===== config.mk =====
export PLATFORM = asap7
export DESIGN_NAME = sample_framer
export DESIGN_NICKNAME = d
export VERILOG_FILES = /design/src/rtl/sample_framer.sv
export SDC_FILE = /design/constraint.sdc
export NUM_CORES = 2
export LEC_CHECK = 0
export ABC_CLOCK_PERIOD_IN_PS = 8810
export BUFFER_PORTS_ARGS = -buffer_cell BUFx2_ASAP7_75t_R
export CAP_MARGIN = 25
export CORE_UTILIZATION = 59
export CORNER = WC
export CTS_CLUSTER_SIZE = 24
export DETAILED_ROUTE_END_ITERATION = 7
export GPL_ROUTABILITY_DRIVEN = 0
export HOLD_SLACK_MARGIN = 6.0
export PLACE_DENSITY = 0.78
export SLEW_MARGIN = 0
export SYNTH_ARGS = -nofsm -noshare
export SYNTH_HDL_FRONTEND = slang
export SYNTH_SLANG_ARGS = --single-unit

===== constraint.sdc =====
# times in ps, capacitances in fF
create_clock -name clk -period 8810 [get_ports clk]
set_clock_uncertainty 5 [all_clocks]
set_input_delay 2202.5 -clock clk [delete_from_list [all_inputs] [get_ports clk]]
set_output_delay 2202.5 -clock clk [all_outputs]
set_load 1 [all_outputs]

===== src/rtl/sample_framer.sv =====
// sample_framer: ping-pong framer that gathers N complex samples per frame for the DFT stage.
// Define FRAMER_BITREV_EN to store each frame in bit-reversed address order.
module sample_framer #(
  parameter int N = 16,
  parameter int W = 16
) (
  input  logic                clk,
  input  logic                rst,
  input  logic                flush,
  input  logic                s_valid,
  output logic                s_ready,
  input  logic signed [W-1:0] s_re,
  input  logic signed [W-1:0] s_im,
  output logic                frame_valid,
  input  logic                frame_ready,
  output logic signed [W-1:0] frame_x [N][2],
  output logic [7:0]          frame_seq
);
  localparam int AW = $clog2(N);

  logic signed [W-1:0] bank_reg [2][N][2];
  logic [1:0]          full_reg;
  logic [1:0]          full_next;
  logic                wr_sel_reg;
  logic                rd_sel_reg;
  logic [AW-1:0]       wr_idx_reg;
  logic [AW-1:0]       waddr;
  logic [7:0]          seq_reg;
  logic                s_fire;
  logic                f_fire;
  logic                last_sample;

  assign s_ready     = !full_reg[wr_sel_reg];
  assign frame_valid = full_reg[rd_sel_reg];
  assign frame_seq   = seq_reg;

  // flush wins over both handshakes: neither the sample nor the frame is taken
  assign s_fire      = s_valid && s_ready && !flush;
  assign f_fire      = frame_valid && frame_ready && !flush;
  assign last_sample = (wr_idx_reg == AW'(N - 1));

  generate
`ifdef FRAMER_BITREV_EN
    for (genvar gi = 0; gi < AW; gi++) begin : g_bitrev
      assign waddr[gi] = wr_idx_reg[AW-1-gi];
    end
`else
    assign waddr = wr_idx_reg;
`endif
  endgenerate

  for (genvar gi = 0; gi < N; gi++) begin : g_out
    assign frame_x[gi][0] = bank_reg[rd_sel_reg][gi][0];
    assign frame_x[gi][1] = bank_reg[rd_sel_reg][gi][1];
  end

  // The filling and draining banks always differ, so both updates can land together.
  always_comb begin
    full_next = full_reg;
    if (f_fire)
      full_next[rd_sel_reg] = 1'b0;
    if (s_fire && last_sample)
      full_next[wr_sel_reg] = 1'b1;
  end

  always_ff @(posedge clk or posedge rst) begin
    if (rst) begin
      full_reg   <= '0;
      wr_sel_reg <= 1'b0;
      rd_sel_reg <= 1'b0;
      wr_idx_reg <= '0;
      seq_reg    <= '0;
    end else if (flush) begin
      full_reg   <= '0;
      wr_sel_reg <= 1'b0;
      rd_sel_reg <= 1'b0;
      wr_idx_reg <= '0;
    end else begin
      full_reg <= full_next;
      if (s_fire) begin
        wr_idx_reg <= last_sample ? '0 : wr_idx_reg + 1'b1;
        if (last_sample)
          wr_sel_reg <= ~wr_sel_reg;
      end
      if (f_fire) begin
        rd_sel_reg <= ~rd_sel_reg;
        seq_reg    <= seq_reg + 8'd1;
      end
    end
  end

  // A full bank is never written, which keeps frame_x stable until it is consumed.
  always_ff @(posedge clk or posedge rst) begin
    if (rst) begin
      for (int b = 0; b < 2; b++) begin
        for (int k = 0; k < N; k++) begin
          bank_reg[b][k][0] <= '0;
          bank_reg[b][k][1] <= '0;
        end
      end
    end else if (s_fire) begin
      bank_reg[wr_sel_reg][waddr][0] <= s_re;
      bank_reg[wr_sel_reg][waddr][1] <= s_im;
    end
  end

endmodule


==> results.py <==
metrics = {
    "status": {
        "status": "complete, no violations",
    },
    "route": {
        "route.detailed.drc": 0,
        "wl_m3_mm": 10.42,
        "wl_m4_mm": 3.787,
        "dr.pass1.iters": 6,
        "routedWlPerCell_um": 2.902,
        "vias": 59220,
        "drt-m2-wl_mm": 6.324,
        "antenna_left": 0,
        "drt-initial-drc-count": 2120,
        "vias_per_cell": 8.096,
        "wl_mm": 21.22,
    },
    "critical_path": {
        "ff2ff_path_depth": 6,
        "crit_path_end_kind": "primary output",
        "start_kind": "flop",
        "crit_fanout": 97,
        "crit_type": "reg2out",
        "critical_path_arrival_ps": 1094,
        "cp.required_ps": 6603,
    },
    "floorplanning": {
        "core_sq_um": 1313,
        "pin_count": 559,
        "start_util_pct": 59.40,
        "die_h_um": 38.36,
        "die_w_um": 38.36,
        "rows": 134,
        "die_area_sq_um": 1471,
    },
    "clocking": {
        "clock_latency_ps": 163,
        "clk_pin_slew_worst_paths_ps": 25,
        "cts-root-buf": "BUFx8",
        "cts-buffers-inserted": 57,
        "cts_resized": 0,
        "tritoncts": "built",
        "clkSinkCount": 1040,
        "hold_buffers": 0,
        "cts_setup_buffers": 0,
        "cts_htree_levels": 2,
        "clockBufferDepth": 3,
    },
    "global_route": {
        "grt_pass1_vias": 50590,
        "grt_max_degree": 98,
        "grt-ovfl-total": 0,
        "grt_pass1_wl_mm": 30.90,
        "grt_use_total_pct": 16.67,
    },
    "logic_synthesis": {
        "ys_types": 28,
        "yosysSeqAreaShare_pct": 50.56,
        "syn_avg_cell_area_sq_um": 0.1366,
        "yosysMostFrequentCell": "OA21x2",
        "syn_area_sq_um": 779.8,
        "synthTopCellsByArea": "DFFASRHQNx1 (51%), OA21x2 (14%), AO21x1 (7.8%)",
        "yosysTopAreaCell": "DFFASRHQNx1",
        "yosysWarnings": 1,
        "ys_seq_elements": 1040,
        "ys.flop_type": "DFFASRHQNx1",
        "synth_top_area_share_pct": 50.56,
        "postSynthCellCount": 5707,
        "synth-async-reset-ratio_pct": 100.0,
        "synthTopCellsByCount": "OA21x2 (1,073), DFFASRHQNx1 (1,040), INVx1 (917)",
    },
    "finish": {
        "fillCellCount": 6880,
        "largest_register_ffs": 1024,
        "nNetsFinal": 6971,
        "syn2layout_area_growth_pct": 11.61,
        "drive_gt1_share_pct": 27.33,
        "diodes": 0,
    },
    "power": {
        "p_switching_w": 0.00006317,
        "combPwrFrac_pct": 20.6,
        "power_density_nw_per_um2": 239.1,
        "swShare_pct": 30.35,
        "max-vdd-ir-drop_uv": 224.7,
        "pwr-share-clk_pct": 40.1,
        "p_leak_nw": 9912,
        "power.internal_w": 0.0001350,
        "finalPower_w": 0.0002081,
        "seqPwrFrac_pct": 39.3,
    },
    "flow_run": {
        "cap_viol_max_count": 0,
    },
    "timing": {
        "worstMarginPinSlew_ps": 317.4,
        "finalSetupViolations": 0,
        "slew_headroom_pct": 0.8151,
        "holdWs_ps": 96.19,
        "grt_setup_unrepaired": "no",
        "drv_slew": 0,
        "fin_tns_setup_ps": 0,
        "period_share_pct": 37.47,
        "hold_violations": 0,
        "post-route-min-period_ps": 3301,
        "max_freq_ghz": 0.3029,
    },
    "hold_path": {
        "whs_path_depth": 2,
        "hp-class": "reg2reg",
    },
    "place": {
        "hpwl_mm": 13.82,
        "portBuffers": 558,
    },
}
[routing by layer]
| layer | track usage [%] | share of wire (%) |
|---|---|---|
| M7 | 0 | 0 |
| M3 | 33.77 | 49 |
| M4 | 5.189 | 18 |
| M2 | 40.11 | 30 |
| M5 | 3.278 | 3.2 |
| M6 | 0 | 0.094 |
[critical path, cell delays in order (launching register included)]
cell and delay, ps:
DFFASRHQNx1 156, BUFx5 128, BUFx5 132, BUFx5 147, BUFx5 159, OA21x2 78
BUFx2 30
[power groups by stage]
stage          Sequential, W  Combinational, W   Clock, W
4_1_cts            0.0000818         0.0000427  0.0000828
6_report           0.0000819         0.0000428  0.0000834
2_1_floorplan      0.0000840         0.0000329          0
5_1_grt            0.0000821         0.0000446  0.0000862
3_5_place_dp       0.0000834         0.0000425          0
3_3_place_gp       0.0000834         0.0000422          0
[cells by family after synthesis]
kind of cell,Yosys count,synth area share [%]
AND/OR/NAND/NOR,1308,15.29
buffers and inverters,1466,10.42
AO/OA/AOI/OAI,1885,23.59
other,1,0.005609
flip-flops,1040,50.56
XOR/XNOR,7,0.1440
[worst paths after layout]
check	from	slack [ps]	to
max in group asynchronous	rst	5869	bank_reg[690]
worst max register to register	wr_sel_reg	7976	bank_reg[852]
worst min register to register	bank_reg[228]	96	bank_reg[228]
min in group asynchronous	rst	2067	bank_reg[484]
worst min-delay path	bank_reg[228]	96	bank_reg[228]
worst max-delay path	rd_sel_reg	5509	frame_x[359]
[layout make-up]
cell class	count	area (sq um)	share of cell area, %
clock inverter	16	1.633	0.1876
multi-input combinational	3200	304.3	34.96
clock buffer	87	23.07	2.650
sequential	1040	394.2	45.30
tie	1040	45.49	5.227
inverter	918	40.27	4.627
tap	336	9.798	1.126
timing repair buffer	677	51.57	5.925
[layout by cell type, fill, tap and decap left out, drive strengths merged]
cell type and instances:
OA21 1073, NAND2 553, AND3 254, OR3 179
CKINVDC 1, AND5 6, OA211 1, AOI21 97
BUF 764, TIEHI 1040, AND2 37, AND4 133
OR2 2, AO21 696, OAI21 17, NOR2 4
XNOR2 7, INV 933, DFFASRHQN 1040, OR5 5
OR4 135, AO32 1
[per-stage QoR]
step / setup WS [ps] / instance area [sq um] / instances / util, %
global route: 5493 / 870.4 / 7314 / 66.29
detailed placement: 5726 / 845.7 / 7211 / 64.41
floorplan: 1462 / 825.3 / 6746 / -
CTS: 5545 / 870.4 / 7314 / 66.29
finish: 5509 / 870.4 / 7314 / 66.29
global placement: 5735 / 845.7 / 7211 / 64.41
(Power assumes the default switching activity.)
